## config.mk

```make
export PLATFORM = ihp-sg13g2
export DESIGN_NAME = data_mem_arbiter
export DESIGN_NICKNAME = d
export VERILOG_FILES = /design/src/rtl/data_mem_arbiter.sv
export SDC_FILE = /design/constraint.sdc
export NUM_CORES = 1
export LEC_CHECK = 0
export ABC_AREA = 1
export BUFFER_PORTS_ARGS = -buffer_cell sg13g2_buf_2
export CAP_MARGIN = 20
export CORE_MARGIN = 22
export CORE_UTILIZATION = 50
export DETAILED_ROUTE_END_ITERATION = 10
export GPL_TIMING_DRIVEN = 0
export PLACE_DENSITY_LB_ADDON = 0.12
export RECOVER_POWER = 100
export SLEW_MARGIN = 20
export SYNTH_ARGS = -nofsm -noshare
export SYNTH_HDL_FRONTEND = slang
export SYNTH_SLANG_ARGS = --single-unit
```

## constraint.sdc

```tcl
create_clock -name clk -period 2.5 [get_ports clk]
set_input_delay 0.375 -clock clk [delete_from_list [all_inputs] [get_ports clk]]
set_output_delay 0.375 -clock clk [all_outputs]
set_load 0.01 [all_outputs]
```

## src/rtl/data_mem_arbiter.sv

```systemverilog
// Two-port arbiter in front of a single-ported data memory.
// The winner's request is latched in IDLE, the memory strobe is issued
// in ACCESS, and the requester is acknowledged in RESP. All outputs are registered.
//
// state  | meaning
// IDLE   | waiting for a request; arbitrate and latch winner
// ACCESS | memory strobe active for one cycle; read data captured
// RESP   | ack (and err when out of range) to the winner for one cycle
module data_mem_arbiter #(
  parameter int DEPTH = 64,
  parameter int AW    = 32
) (
  input  logic          clk,
  input  logic          rst_n,
  input  logic          req0,
  input  logic          req1,
  input  logic          we0,
  input  logic          we1,
  input  logic [AW-1:0] addr0,
  input  logic [AW-1:0] addr1,
  input  logic [31:0]   wdata0,
  input  logic [31:0]   wdata1,
  output logic          ack0,
  output logic          ack1,
  output logic          err0,
  output logic          err1,
  output logic [31:0]   rdata0,
  output logic [31:0]   rdata1,
  output logic [AW-1:0] memAddr,
  output logic [31:0]   memWrData,
  output logic          memWrite,
  output logic          memRead,
  input  logic [31:0]   memRdData
);

  typedef enum logic [1:0] {IDLE = 2'd0, ACCESS = 2'd1, RESP = 2'd2} state_t;

  // One extra bit so DEPTH itself is representable for any AW.
  localparam logic [AW:0] DEPTH_EXT = (AW+1)'(DEPTH);

  state_t state, state_nxt;

  logic          last_gnt, gnt, we_q, oor_q;
  logic          last_gnt_d, gnt_d, we_d, oor_d;
  logic [AW-1:0] mem_addr_d;
  logic [31:0]   mem_wr_data_d;
  logic          mem_write_d, mem_read_d;
  logic          ack0_d, ack1_d, err0_d, err1_d;
  logic [31:0]   rdata0_d, rdata1_d;

  logic          any_req, sel, sel_we, sel_oor;
  logic [AW-1:0] sel_addr;
  logic [31:0]   sel_wdata;

  // Winner selection: a lone requester wins; on a tie the port not granted last wins.
  always_comb begin
    any_req   = req0 | req1;
    sel       = (req0 && req1) ? ~last_gnt : req1;
    sel_we    = sel ? we1 : we0;
    sel_addr  = sel ? addr1 : addr0;
    sel_wdata = sel ? wdata1 : wdata0;
    sel_oor   = ({1'b0, sel_addr} >= DEPTH_EXT);
  end

  // State register.
  always_ff @(posedge clk) begin
    if (!rst_n) state <= IDLE;
    else        state <= state_nxt;
  end

  // Next-state logic: ACCESS and RESP each last exactly one cycle.
  always_comb begin
    state_nxt = state;
    unique case (state)
      IDLE:    if (any_req) state_nxt = ACCESS;
      ACCESS:  state_nxt = RESP;
      RESP:    state_nxt = IDLE;
      default: state_nxt = IDLE;
    endcase
  end

  // Next values of the registered outputs and the latched transaction.
  always_comb begin
    last_gnt_d    = last_gnt;
    gnt_d         = gnt;
    we_d          = we_q;
    oor_d         = oor_q;
    mem_addr_d    = memAddr;
    mem_wr_data_d = memWrData;
    mem_write_d   = 1'b0;
    mem_read_d    = 1'b0;
    ack0_d        = 1'b0;
    ack1_d        = 1'b0;
    err0_d        = 1'b0;
    err1_d        = 1'b0;
    rdata0_d      = rdata0;
    rdata1_d      = rdata1;
    unique case (state)
      IDLE: begin
        if (any_req) begin
          gnt_d         = sel;
          last_gnt_d    = sel;
          we_d          = sel_we;
          oor_d         = sel_oor;
          mem_addr_d    = sel_addr;
          mem_wr_data_d = sel_wdata;
          mem_write_d   = sel_we & ~sel_oor;
          mem_read_d    = ~sel_we & ~sel_oor;
        end
      end
      ACCESS: begin
        ack0_d = ~gnt;
        ack1_d = gnt;
        err0_d = ~gnt & oor_q;
        err1_d = gnt & oor_q;
        if (!we_q) begin
          if (gnt) rdata1_d = oor_q ? 32'h0 : memRdData;
          else     rdata0_d = oor_q ? 32'h0 : memRdData;
        end
      end
      RESP:    ;
      default: ;
    endcase
  end

  // Output and transaction registers.
  always_ff @(posedge clk) begin
    if (!rst_n) begin
      last_gnt  <= 1'b1;
      gnt       <= 1'b0;
      we_q      <= 1'b0;
      oor_q     <= 1'b0;
      memAddr   <= '0;
      memWrData <= '0;
      memWrite  <= 1'b0;
      memRead   <= 1'b0;
      ack0      <= 1'b0;
      ack1      <= 1'b0;
      err0      <= 1'b0;
      err1      <= 1'b0;
      rdata0    <= '0;
      rdata1    <= '0;
    end else begin
      last_gnt  <= last_gnt_d;
      gnt       <= gnt_d;
      we_q      <= we_d;
      oor_q     <= oor_d;
      memAddr   <= mem_addr_d;
      memWrData <= mem_wr_data_d;
      memWrite  <= mem_write_d;
      memRead   <= mem_read_d;
      ack0      <= ack0_d;
      ack1      <= ack1_d;
      err0      <= err0_d;
      err1      <= err1_d;
      rdata0    <= rdata0_d;
      rdata1    <= rdata1_d;
    end
  end

endmodule

```

==> summary.txt, run 1 <==
Power and ir drop
  – Internal cell power: around 5.4 mW
  – Comb pwr share: between 9 and 10%
  – Worst ir drop on vdd: about 6.4 mV
  – Net switching power: 1.28 mW
  – Flop pwr share: 49.5%
  – Leakage power: 488 nW
  – Sw Share: a little under a fifth
  – Clk network pwr share: roughly 41%
  – Pwr dens: 389 nW/µm²

Timing
  – Final Critical Period: ~1.9 ns
  – Setup_tns: 0 ns
  – Slew HR: between 80% and 90%
  – Setup WS post-layout: slightly below 0.6 ns
  – Final Cycle Share: 76.9%
  – Hold Slack: around 0.2 ns
  – Final setup violation count: 0
  – Count of pins over their slew limit: 0
  – RSZ-0062 raised after global routing: no
  – Final hold viol count: 0
  – Max frequency: 520 MHz
  – Worst Max-Slew Pin Slew: roughly 0.27 ns
  – Max-fanout violation count: 1
  – Clock Skew: approximately 0.0075 ns

Routing
  – Vias per cell: roughly 5.2
  – Top sig layer: Metal4
  – Initial DRC Count: ~360
  – ANT nets after route: 0
  – Metal2 wire length: about 19,000 µm
  – DR vias: around 6,600
  – DR WL Metal3: between 15,000 and 20,000 µm
  – Metal4 Routed Length: 1060 µm
  – Post-Route WL: roughly 35,000 µm
  – Initial DRT Pass Iterations: 4
  – Drt wl/cell: between 20 and 30 µm
  – DRC Markers: 0

Floorplanning
  – TAP cells: 0
  – Full die area: slightly below 40,000 µm²
  – Core Rows: 40
  – Initial cell density of the core: between 50 and 60%
  – Chip width: about 200 µm
  – Die Y-Extent: approximately 200 µm
  – Top Ports: 300
  – Core ar.: roughly 23,000 µm²

Setup path
  – Crit-path max FO: 8
  – Reg2reg setup slack: between 0.5 and 0.6 ns
  – CP top delay family: buffers and inverters
  – Worst-path cell chain: nand2_1 -> nand2_1 -> buf_1 -> buf_8 -> buf_1 -> buf_1 -> buf_1 -> buf_1 -> buf_1 -> nor2_1 -> o21ai_1
  – Crit. End Element: register
  – CP arrival: approximately 2.2 ns
  – Critical path's most frequent cell: buf_1
  – Slowest cell on crit path: buf_1
  – WS Path Type: register to register
  – CP peak stage delay: between 0.2 and 0.25 ns
  – Worst EP required: roughly 2.7 ns
  – CP bufs+invs: 7
  – Crit path launch type: register

Logic synthesis
  – Largest family of logic cells by synthesized area: simple AND/OR/NAND/NOR gates
  – Yosys warns: 1
  – Mux cell area share after synthesis: 0%
  – Cell count after synthesis: around 730
  – Simple-gate share of the synthesized area: roughly 19%
  – Compound-Gate Fraction of Synth Area: about 16%
  – Post-synthesis sequential area ratio: 57.2%
  – Area of the mapped netlist: 12,000 µm²
  – Flops & latches, synth: 140
  – Post-synth cell types: 26
  – Xor-xnor portion of the synthesized cell area: 0%
  – Avg Cell Area, Syn: ~16 µm²

Clock network
  – Clk slew on worst S/H paths: 0.03 ns
  – Clock Sinks: between 100 and 150
  – Resize count post-CTS: 0
  – CTS hold repair buffers: 0
  – Skew-Pair Late Insertion Delay: 0.37 ns
  – Postcts setup bufs: 0
  – Clk root buf: buf_8
  – CTS H-tree depth: 5
  – CTS tree: done
  – CTS Buffer Depth: 3
  – CTS buffer count: just under 50

Global routing
  – Largest net degree at the start of global routing: 17
  – Vias in the first global route: between 6,000 and 7,000
  – GRT overflow: 0
  – Antenna violations before repair: 0
  – First-pass GRT wire length: ~50,000 µm
  – GR Util All Layers: 11.8%

Worst hold path
  – HP Class: input port to register

Placement
  – Dpl cell area: 16,100 µm²
  – Post-detail-place hpwl: 28,400 µm
  – Gpl congestion: a little over 0.6
  – Port bufs: ~300
  – Placement Setup Slack: roughly 0.47 ns

Run status
  – Failing checks: fanout limit
  – Status: complete, but fails checks

Flow run
  – Max-cap check violation count: 0

Layout
  – Synthesis-to-finish area growth: 43.8%
  – Cell area after layout: 17,200 µm²
  – # diodes: 0
  – Most frequent cells in the layout: buf_1, buf_2, o21ai_1
  – Most common cell after layout, fill and taps aside: buf_1
  – Util after Layout: 73.8%
  – Share of layout cells above drive strength 1: around a fifth
  – Final net count: approximately 1,400
  – FILL cells: approximately 1,200
==> per-stage QoR <==
stage	instances	power, mW
2_1_floorplan	871	3.68
3_3_place_gp	1168	4.00
3_5_place_dp	1220	4.04
4_1_cts	1281	6.78
5_1_grt	1281	6.92
6_report	1281	6.71
==> final timing paths <==
kind	startpoint	end	cells past startpoint
hold / removal	memRdData[18]	rdata1[18]	3
setup / recovery	last_gnt	memAddr[5]	11
setup reg to reg	last_gnt	memAddr[5]	11
hold reg to reg	memWrData[21]	memWrData[21]	2
==> cells in the mapped netlist (all sizes together) <==
library cell	number	area share, %
o21ai	150	11
dfrbpq	140	57
nand2	134	8.3
nor2	73	4.4
a21oi	65	4.9
buf	55	5.4
inv	34	1.6
nor3	26	2.1
nand2b	23	2.0
nand3	12	0.91
nand3b	11	1.2
nor2b	6	0.48
a21o	1	0.11
and2	1	0.076
tiehi	1	0.061
==> worst reg2reg max path, stage by stage, from the launching register on <==
cell and delay [ns]:
dfrbpq_1 0.19, nand2_1 0.14, nand2_1 0.06, buf_1 0.21
buf_8 0.14, buf_1 0.21, buf_1 0.16, buf_1 0.20
buf_1 0.15, buf_1 0.18, nor2_1 0.06, o21ai_1 0.09
==> registers in the layout (all words and copies together), names as in the netlist, 2 cells and up <==
signal     flops
memWrData     32
memAddr       32
state          2
rdata1        32
rdata0        32
==> per-layer routing <==
layer   global-route usage (%)  vias to the layer above
Metal4                  0.0678                        0
Metal2                    30.1                     2951
Metal5                       0                        -
Metal3                    18.2                      172
Metal1                       -                     3492
==> power groups by stage <==
stage	clock, mW	combinational [mW]	sequential, mW
floorplan	0	0.308	3.37
global placement	0	0.657	3.34
detailed placement	0	0.699	3.35
CTS	2.75	0.707	3.32
global route	2.85	0.729	3.33
finish	2.74	0.654	3.32
==> area by class of cell <==
| cell class | instances | area (µm²) | share of cell area (%) |
|---|---|---|---|
| buffer | 55 | 512 | 2.97 |
| sequential | 140 | 6860 | 39.8 |
| tie | 140 | 1020 | 5.89 |
| timing repair buffer | 349 | 2830 | 16.4 |
| multi-input combinational | 502 | 4270 | 24.8 |
| clock inverter | 12 | 65.3 | 0.379 |
| inverter | 34 | 185 | 1.07 |
| clock buffer | 49 | 1500 | 8.72 |
==> kinds of logic after synthesis <==
family	count (synthesis)
buffers and inverters	89
and+or+nand+nor	286
AOI/OAI and AO/OA	216
other	1
DFF	140
Power figures use the tool's default switching activity.
==> run 2, diff against run 1 <==
--- a/config.mk
+++ b/config.mk
@@ -9,7 +9,7 @@
 export BUFFER_PORTS_ARGS = -buffer_cell sg13g2_buf_2
 export CAP_MARGIN = 20
 export CORE_MARGIN = 22
-export CORE_UTILIZATION = 50
+export CORE_UTILIZATION = 45
 export DETAILED_ROUTE_END_ITERATION = 10
 export GPL_TIMING_DRIVEN = 0
 export PLACE_DENSITY_LB_ADDON = 0.12
==> constraint.sdc (replaced) <==
create_clock -name clk -period 1.7 [get_ports clk]
set_input_delay 0.255 -clock clk [delete_from_list [all_inputs] [get_ports clk]]
set_output_delay 0.255 -clock clk [all_outputs]
set_load 0.01 [all_outputs]
==> summary.txt, run 2 (same netlist as run 1, synthesis figures left out) <==
Worst hold path
  – Hold path start: memRdData[16]
  – HP Class: input port to register

Global routing
  – Antenna violations before repair: 0 (unchanged)
  – GR Util All Layers: 10.6% (-1.1 points)
  – Vias in the first global route: 6,803 (+2.0%)
  – Largest net degree at the start of global routing: 17 (unchanged)
  – GRT overflow: 0 (unchanged)
  – First-pass GRT wire length: 49,800 µm (-1.8%)

Clock network
  – Postcts setup bufs: 0 (unchanged)
  – Clock Sinks: 140 (unchanged)
  – CTS H-tree depth: 5 (unchanged)
  – Skew-Pair Late Insertion Delay: 0.38 ns (about the same)
  – CTS buffer count: 49 (unchanged)
  – CTS Buffer Depth: 3 (unchanged)
  – Clk slew on worst S/H paths: 0.02 ns (about the same)
  – CTS tree: done
  – CTS hold repair buffers: 0 (unchanged)
  – Clk root buf: buf_8

Setup path
  – Worst-path cell chain: nor2_1 -> o21ai_1 -> nor2_1 -> buf_1 -> inv_1 -> buf_1 -> buf_1 -> buf_1 -> o21ai_1
  – Critical path's most frequent cell: buf_1
  – Crit path launch type: register
  – Reg2Reg Depth: 9 (-2)
  – Crit. End Element: register
  – CP arrival: 1.74 ns (-0.42 ns)
  – Crit path from: state[1]
  – Crit-path max FO: 8 (unchanged)
  – Worst r2r dst: memAddr[29]
  – Reg2reg setup slack: 0.18 ns (-0.39 ns)
  – RR Startpoint: state[1]
  – CP peak stage delay: 0.19 ns (-0.02 ns)
  – Slowest cell on crit path: dfrbpq_1
  – Worst EP required: 1.92 ns (-0.82 ns)
  – WS Path Type: register to register
  – Crit path capture: memAddr[29]

Floorplanning
  – Chip width: 207 µm (+4.2%)
  – Core ar.: 26,400 µm² (+13%)
  – TAP cells: 0 (unchanged)
  – Core Rows: 43 (+7.5%)
  – Initial cell density of the core: 45.3% (-6.0 points)
  – Die Y-Extent: 207 µm (+4.2%)
  – Top Ports: 300 (unchanged)
  – Full die area: 43,000 µm² (+8.6%)

Timing
  – Worst Max-Slew Pin Slew: 0.282 ns (+0.0142 ns)
  – Count of pins over their slew limit: 0 (unchanged)
  – Final hold viol count: 0 (unchanged)
  – RSZ-0062 raised after global routing: no
  – Final Cycle Share: 89.1% (+12 points)
  – Setup_tns: 0 ns (unchanged)
  – Final Critical Period: 1.52 ns (-0.406 ns)
  – Clock Skew: 0.0216 ns (+0.0142 ns)
  – Hold Slack: 0.0704 ns (-0.128 ns)
  – Final setup violation count: 0 (unchanged)
  – Slew HR: 88.7% (-0.57 points)
  – Max-fanout violation count: 1 (unchanged)
  – Max frequency: 660 MHz (+27%)

Placement
  – Dpl cell area: 16,100 µm² (unchanged)
  – Post-detail-place hpwl: 28,900 µm (+1.8%)
  – Port bufs: 297 (unchanged)
  – Gpl congestion: 0.616 (-0.68%)

Routing
  – DR vias: 6,561 (-0.82%)
  – DRC Markers: 0 (unchanged)
  – Drt wl/cell: 27.2 µm (-0.89%)
  – Post-Route WL: 34,900 µm (-0.89%)
  – Initial DRT Pass Iterations: 5 (+1)
  – ANT nets after route: 0 (unchanged)
  – Initial DRC Count: 336 (-5.6%)
  – Vias per cell: 5.12 (-0.82%)

Layout
  – FILL cells: 1,448 (+25%)
  – # diodes: 0 (unchanged)
  – Cell area after layout: 17,300 µm² (+0.42%)
  – Synthesis-to-finish area growth: 44.4%
  – Share of layout cells above drive strength 1: 19.4% (+0.70 points)
  – Most common cell after layout, fill and taps aside: buf_1
  – Most frequent cells in the layout: buf_1, buf_2, o21ai_1
  – Final net count: 1,437 (unchanged)

Power and ir drop
  – Final Power: 9.85 mW (+47%)
  – Leakage power: 665 nW (+36%)
  – Worst ir drop on vdd: 6.89 mV (+8.2%)
  – Pwr dens: 569 nW/µm² (+46%)

Run status
  – Failing checks: fanout limit
  – Status: complete, but fails checks

Flow run
  – Max-cap check violation count: 0 (unchanged)
[run 2: power by group]
part | switching, mW | internal [mW]
Sequential | 0.0830 | 4.80
Clock | 1.19 | 2.81
Combinational | 0.589 | 0.382
Total | 1.86 | 7.99
[run 2: worst min path at each step]
| stage | to | depth (start not counted) |
|---|---|---|
| floorplan | state[1] | 1 |
| global placement | rdata1[20] | 2 |
| detailed placement | rdata0[13] | 2 |
| CTS | rdata1[0] | 3 |
| global route | rdata1[21] | 3 |
| finish | rdata1[16] | 3 |
[run 2: worst max-delay path: cells and delay by family, from the launching register on]
kind / cells / cell delay [ns]
compound gates: 2 / 0.25
flops: 1 / 0.19
simple gates: 2 / 0.15
buf+inv: 5 / 0.79
[run 2: final cells by class]
type | instances | area [µm²] | area share, %
Multi-Input combinational cell | 502 | 4280 | 24.7
Clock buffer | 49 | 1500 | 8.69
Clock inverter | 12 | 65.3 | 0.377
Inverter | 34 | 187 | 1.08
Buffer | 55 | 568 | 3.28
Tie cell | 140 | 1020 | 5.87
Sequential cell | 140 | 6860 | 39.6
Timing Repair Buffer | 349 | 2840 | 16.4
[run 2: layer usage]
metal	routed length, µm	track usage (%)
Metal5	47	0
Metal4	847	0
Metal3	15800	17.0
Metal2	18200	26.5
[run 2: stage by stage]
stage / util [%] / std cells / worst slack [ns]
2_1_floorplan: - / 871 / 0.579
3_3_place_gp: 59.3 / 1168 / 0.326
3_5_place_dp: 60.8 / 1220 / -0.184
4_1_cts: 66.7 / 1281 / 0.0383
5_1_grt: 65.5 / 1281 / 0.0169
6_report: 65.5 / 1281 / 0.185
[run 2: what timing repair did]
action                                  CTS  global route
endpoints found under the setup margin    8             9
pin swaps                                 0             0
resized for setup                         1             3
cloned                                    0             0
==> run 3, diff against run 2 <==
--- a/config.mk
+++ b/config.mk
@@ -5,16 +5,17 @@
 export SDC_FILE = /design/constraint.sdc
 export NUM_CORES = 1
 export LEC_CHECK = 0
-export ABC_AREA = 1
 export BUFFER_PORTS_ARGS = -buffer_cell sg13g2_buf_2
 export CAP_MARGIN = 20
 export CORE_MARGIN = 22
-export CORE_UTILIZATION = 45
+export CORE_UTILIZATION = 46
 export DETAILED_ROUTE_END_ITERATION = 10
 export GPL_TIMING_DRIVEN = 0
 export PLACE_DENSITY_LB_ADDON = 0.12
 export RECOVER_POWER = 100
+export SKIP_CTS_REPAIR_TIMING = 1
 export SLEW_MARGIN = 20
 export SYNTH_ARGS = -nofsm -noshare
 export SYNTH_HDL_FRONTEND = slang
 export SYNTH_SLANG_ARGS = --single-unit
+export TNS_END_PERCENT = 30
==> summary.txt, run 3 <==
Run status
  – Failing checks: fanout limit
  – Status: complete, but fails checks

Layout
  – Most common cell after layout, fill and taps aside: buf_1
  – # diodes: 0 (unchanged)
  – Most frequent cells in the layout: buf_1, buf_2, dfrbpq_1, tiehi, nor3_1
  – Final net count: 1,610 (+12%)
  – Share of layout cells above drive strength 1: 15.6% (-3.7 points)
  – Synthesis-to-finish area growth: 39.6%

Logic synthesis
  – Yosys warns: 1 (unchanged)
  – Top_reg_cell synth: dfrbpq_1
  – Post-synthesis sequential area ratio: 50.5% (-6.7 points)
  – Area leader, netlist: dfrbpq_1
  – Yosys top cell area share: 50.5% (-6.7 points)
  – Cell with the most instances after synthesis: dfrbpq_1
  – Avg Cell Area, Syn: 15.4 µm² (-6.1%)
  – Flops & latches, synth: 140 (unchanged)
  – Cell count after synthesis: 882 (+20%)
  – Synth top area cells: dfrbpq_1, a21oi_1, nor3_1, and3_1, nand2b_1
  – Synth top cells by count: dfrbpq_1, a21oi_1, nor3_1
  – Area of the mapped netlist: 13,600 µm² (+13%)
  – Post-synth cell types: 29 (+12%)

Timing
  – Max frequency: 658 MHz (-0.35%)
  – Slew HR: 89.2% (+0.43 points)
  – Final setup violation count: 0 (unchanged)
  – Hold Slack: 0.0780 ns (+0.00757 ns)
  – Final Cycle Share: 89.5% (+0.32 points)
  – Setup_tns: 0 ns (unchanged)
  – Final Critical Period: 1.52 ns (+0.00536 ns)
  – Setup WS post-layout: 0.179 ns (-0.00536 ns)
  – Max-fanout violation count: 1 (unchanged)
  – RSZ-0062 raised after global routing: no
  – Clock Skew: 0.00447 ns (-0.0172 ns)
  – Count of pins over their slew limit: 0 (unchanged)
  – Worst Max-Slew Pin Slew: 0.271 ns (-0.0108 ns)
  – Final hold viol count: 0 (unchanged)

Setup path
  – Critical path's most frequent cell: buf_1
  – WS Path Type: register to register
  – Crit-path max FO: 8 (unchanged)
  – Worst-path cell chain: nor2_2 -> nand2b_1 -> buf_1 -> buf_1 -> buf_1 -> buf_1 -> buf_1 -> nor3_1 -> nor3_1
  – CP arrival: 1.76 ns (+0.02 ns)
  – Slowest cell on crit path: nor3_1
  – Crit. End Element: register
  – Crit path launch type: register
  – Worst EP required: 1.94 ns (+0.02 ns)
  – CP peak stage delay: 0.19 ns (about the same)

Clock network
  – Skew-Pair Late Insertion Delay: 0.37 ns (about the same)
  – CTS H-tree depth: 5 (unchanged)
  – Clock Sinks: 140 (unchanged)
  – CTS tree: done
  – Clk root buf: buf_8
  – CTS buffer count: 49 (unchanged)
  – CTS Buffer Depth: 3 (unchanged)
  – Clk slew on worst S/H paths: 0.02 ns (about the same)

Global routing
  – Vias in the first global route: 7,981 (+17%)
  – Antenna violations before repair: 0 (unchanged)
  – GRT overflow: 0 (unchanged)
  – Largest net degree at the start of global routing: 17 (unchanged)
  – First-pass GRT wire length: 57,700 µm (+16%)
  – GR Util All Layers: 11.3% (+0.68 points)

Floorplanning
  – TAP cells: 0 (unchanged)
  – Chip width: 216 µm (+4.1%)
  – Die Y-Extent: 216 µm (+4.1%)
  – Full die area: 46,600 µm² (+8.4%)
  – Core Rows: 45 (+4.7%)
  – Core ar.: 29,100 µm² (+10%)
  – Top Ports: 300 (unchanged)
  – Initial cell density of the core: 46.6% (+1.2 points)

Power and ir drop
  – Sw Share: 19.3% (+0.40 points)
  – Internal cell power: 8.03 mW (+0.45%)
  – Worst ir drop on vdd: 8.73 mV (+27%)
  – Net switching power: 1.92 mW (+3.1%)
  – Final Power: 9.94 mW (+0.95%)
  – Pwr dens: 525 nW/µm² (-7.8%)
  – Flop pwr share: 48.4% (-1.2 points)
  – Clk network pwr share: 40.2% (-0.4 points)
  – Comb pwr share: 11.4% (+1.5 points)
  – Leakage power: 726 nW (+9.2%)

Placement
  – Placement Setup Slack: 0.0453 ns (+0.229 ns)
  – Post-detail-place hpwl: 32,700 µm (+13%)
  – Port bufs: 298 (+0.34%)
  – Gpl congestion: 0.601 (-2.4%)

Routing
  – Initial DRC Count: 472 (+40%)
  – Post-Route WL: 39,600 µm (+13%)
  – DRC Markers: 0 (unchanged)
  – ANT nets after route: 0 (unchanged)
  – Drt wl/cell: 27.2 µm (about the same)
  – Vias per cell: 5.35 (+4.5%)
  – DR vias: 7,781 (+19%)
  – Initial DRT Pass Iterations: 4 (-1)

Flow run
  – Max-cap check violation count: 0 (unchanged)

Worst hold path
  – HP Class: input port to register
==> run 3: metal layers <==
layer   global-route usage [%]  vias to the layer above  part of all wire (%)  routed length [µm]
Metal5                       0                        -                     0                   0
Metal4                   0.427                        0                   3.6                1430
Metal3                    17.9                      191                    46               18000
Metal2                    28.0                     3539                    51               20100
Metal1                       -                     4051                     -                   -
==> run 3: power groups by stage <==
stage               combinational (mW)  sequential (mW)  clock [mW]
finish                            1.13             4.82        4.00
global route                      1.26             4.83        4.21
CTS                               1.22             4.82        4.04
detailed placement                1.21             4.85           0
global placement                  1.14             4.85           0
floorplan                        0.613             4.88           0
==> run 3: cells by family (layout without fill, tap and decap cells) <==
logic type / after synthesis / count (layout) / share of synthesized area, %
other: 1 / 140 / 0.0535
AND/OR/NAND/NOR: 458 / 458 / 31.1
buffers and inverters: 146 / 579 / 9.06
flip-flops: 140 / 140 / 50.5
AO/OA/AOI/OAI: 136 / 136 / 9.09
multiplexers: 1 / 1 / 0.134
==> run 3: cell type report <==
| type | instances | area [µm²] |
|---|---|---|
| tie | 140 | 1020 |
| sequential | 140 | 6860 |
| multi-input combinational | 595 | 5460 |
| inverter | 68 | 370 |
| fill | 1638 | 10200 |
| clock buffer | 49 | 1500 |
| timing repair buffer | 372 | 3000 |
| clock inverter | 12 | 65.3 |
| buffer | 78 | 680 |
==> run 3: worst max-delay path, delay by kind of cell, from the launching register on <==
kind | cells | cell delay (ns)
AND/OR/NAND/NOR | 4 | 0.47
buffers and inverters | 5 | 0.76
flip-flops | 1 | 0.18
==> run 3: per-stage QoR <==
stage / area (µm²) / std cells / util, %
floorplan: 14600 / 1021 / -
global placement: 17300 / 1319 / 59.3
finish: 18900 / 1454 / 65.0
detailed placement: 17800 / 1393 / 61.2
CTS: 19400 / 1454 / 66.5
global route: 18900 / 1454 / 65.0
==> run 3: path summary, 6_finish.rpt <==
check           start           to  slack (ns)  cells past startpoint
max          state[1]  memAddr[17]        0.18                      9
min             rst_n     last_gnt        0.08                      2
max reg2reg  state[1]  memAddr[17]        0.18                      9
min reg2reg       gnt         ack0        0.29                      1
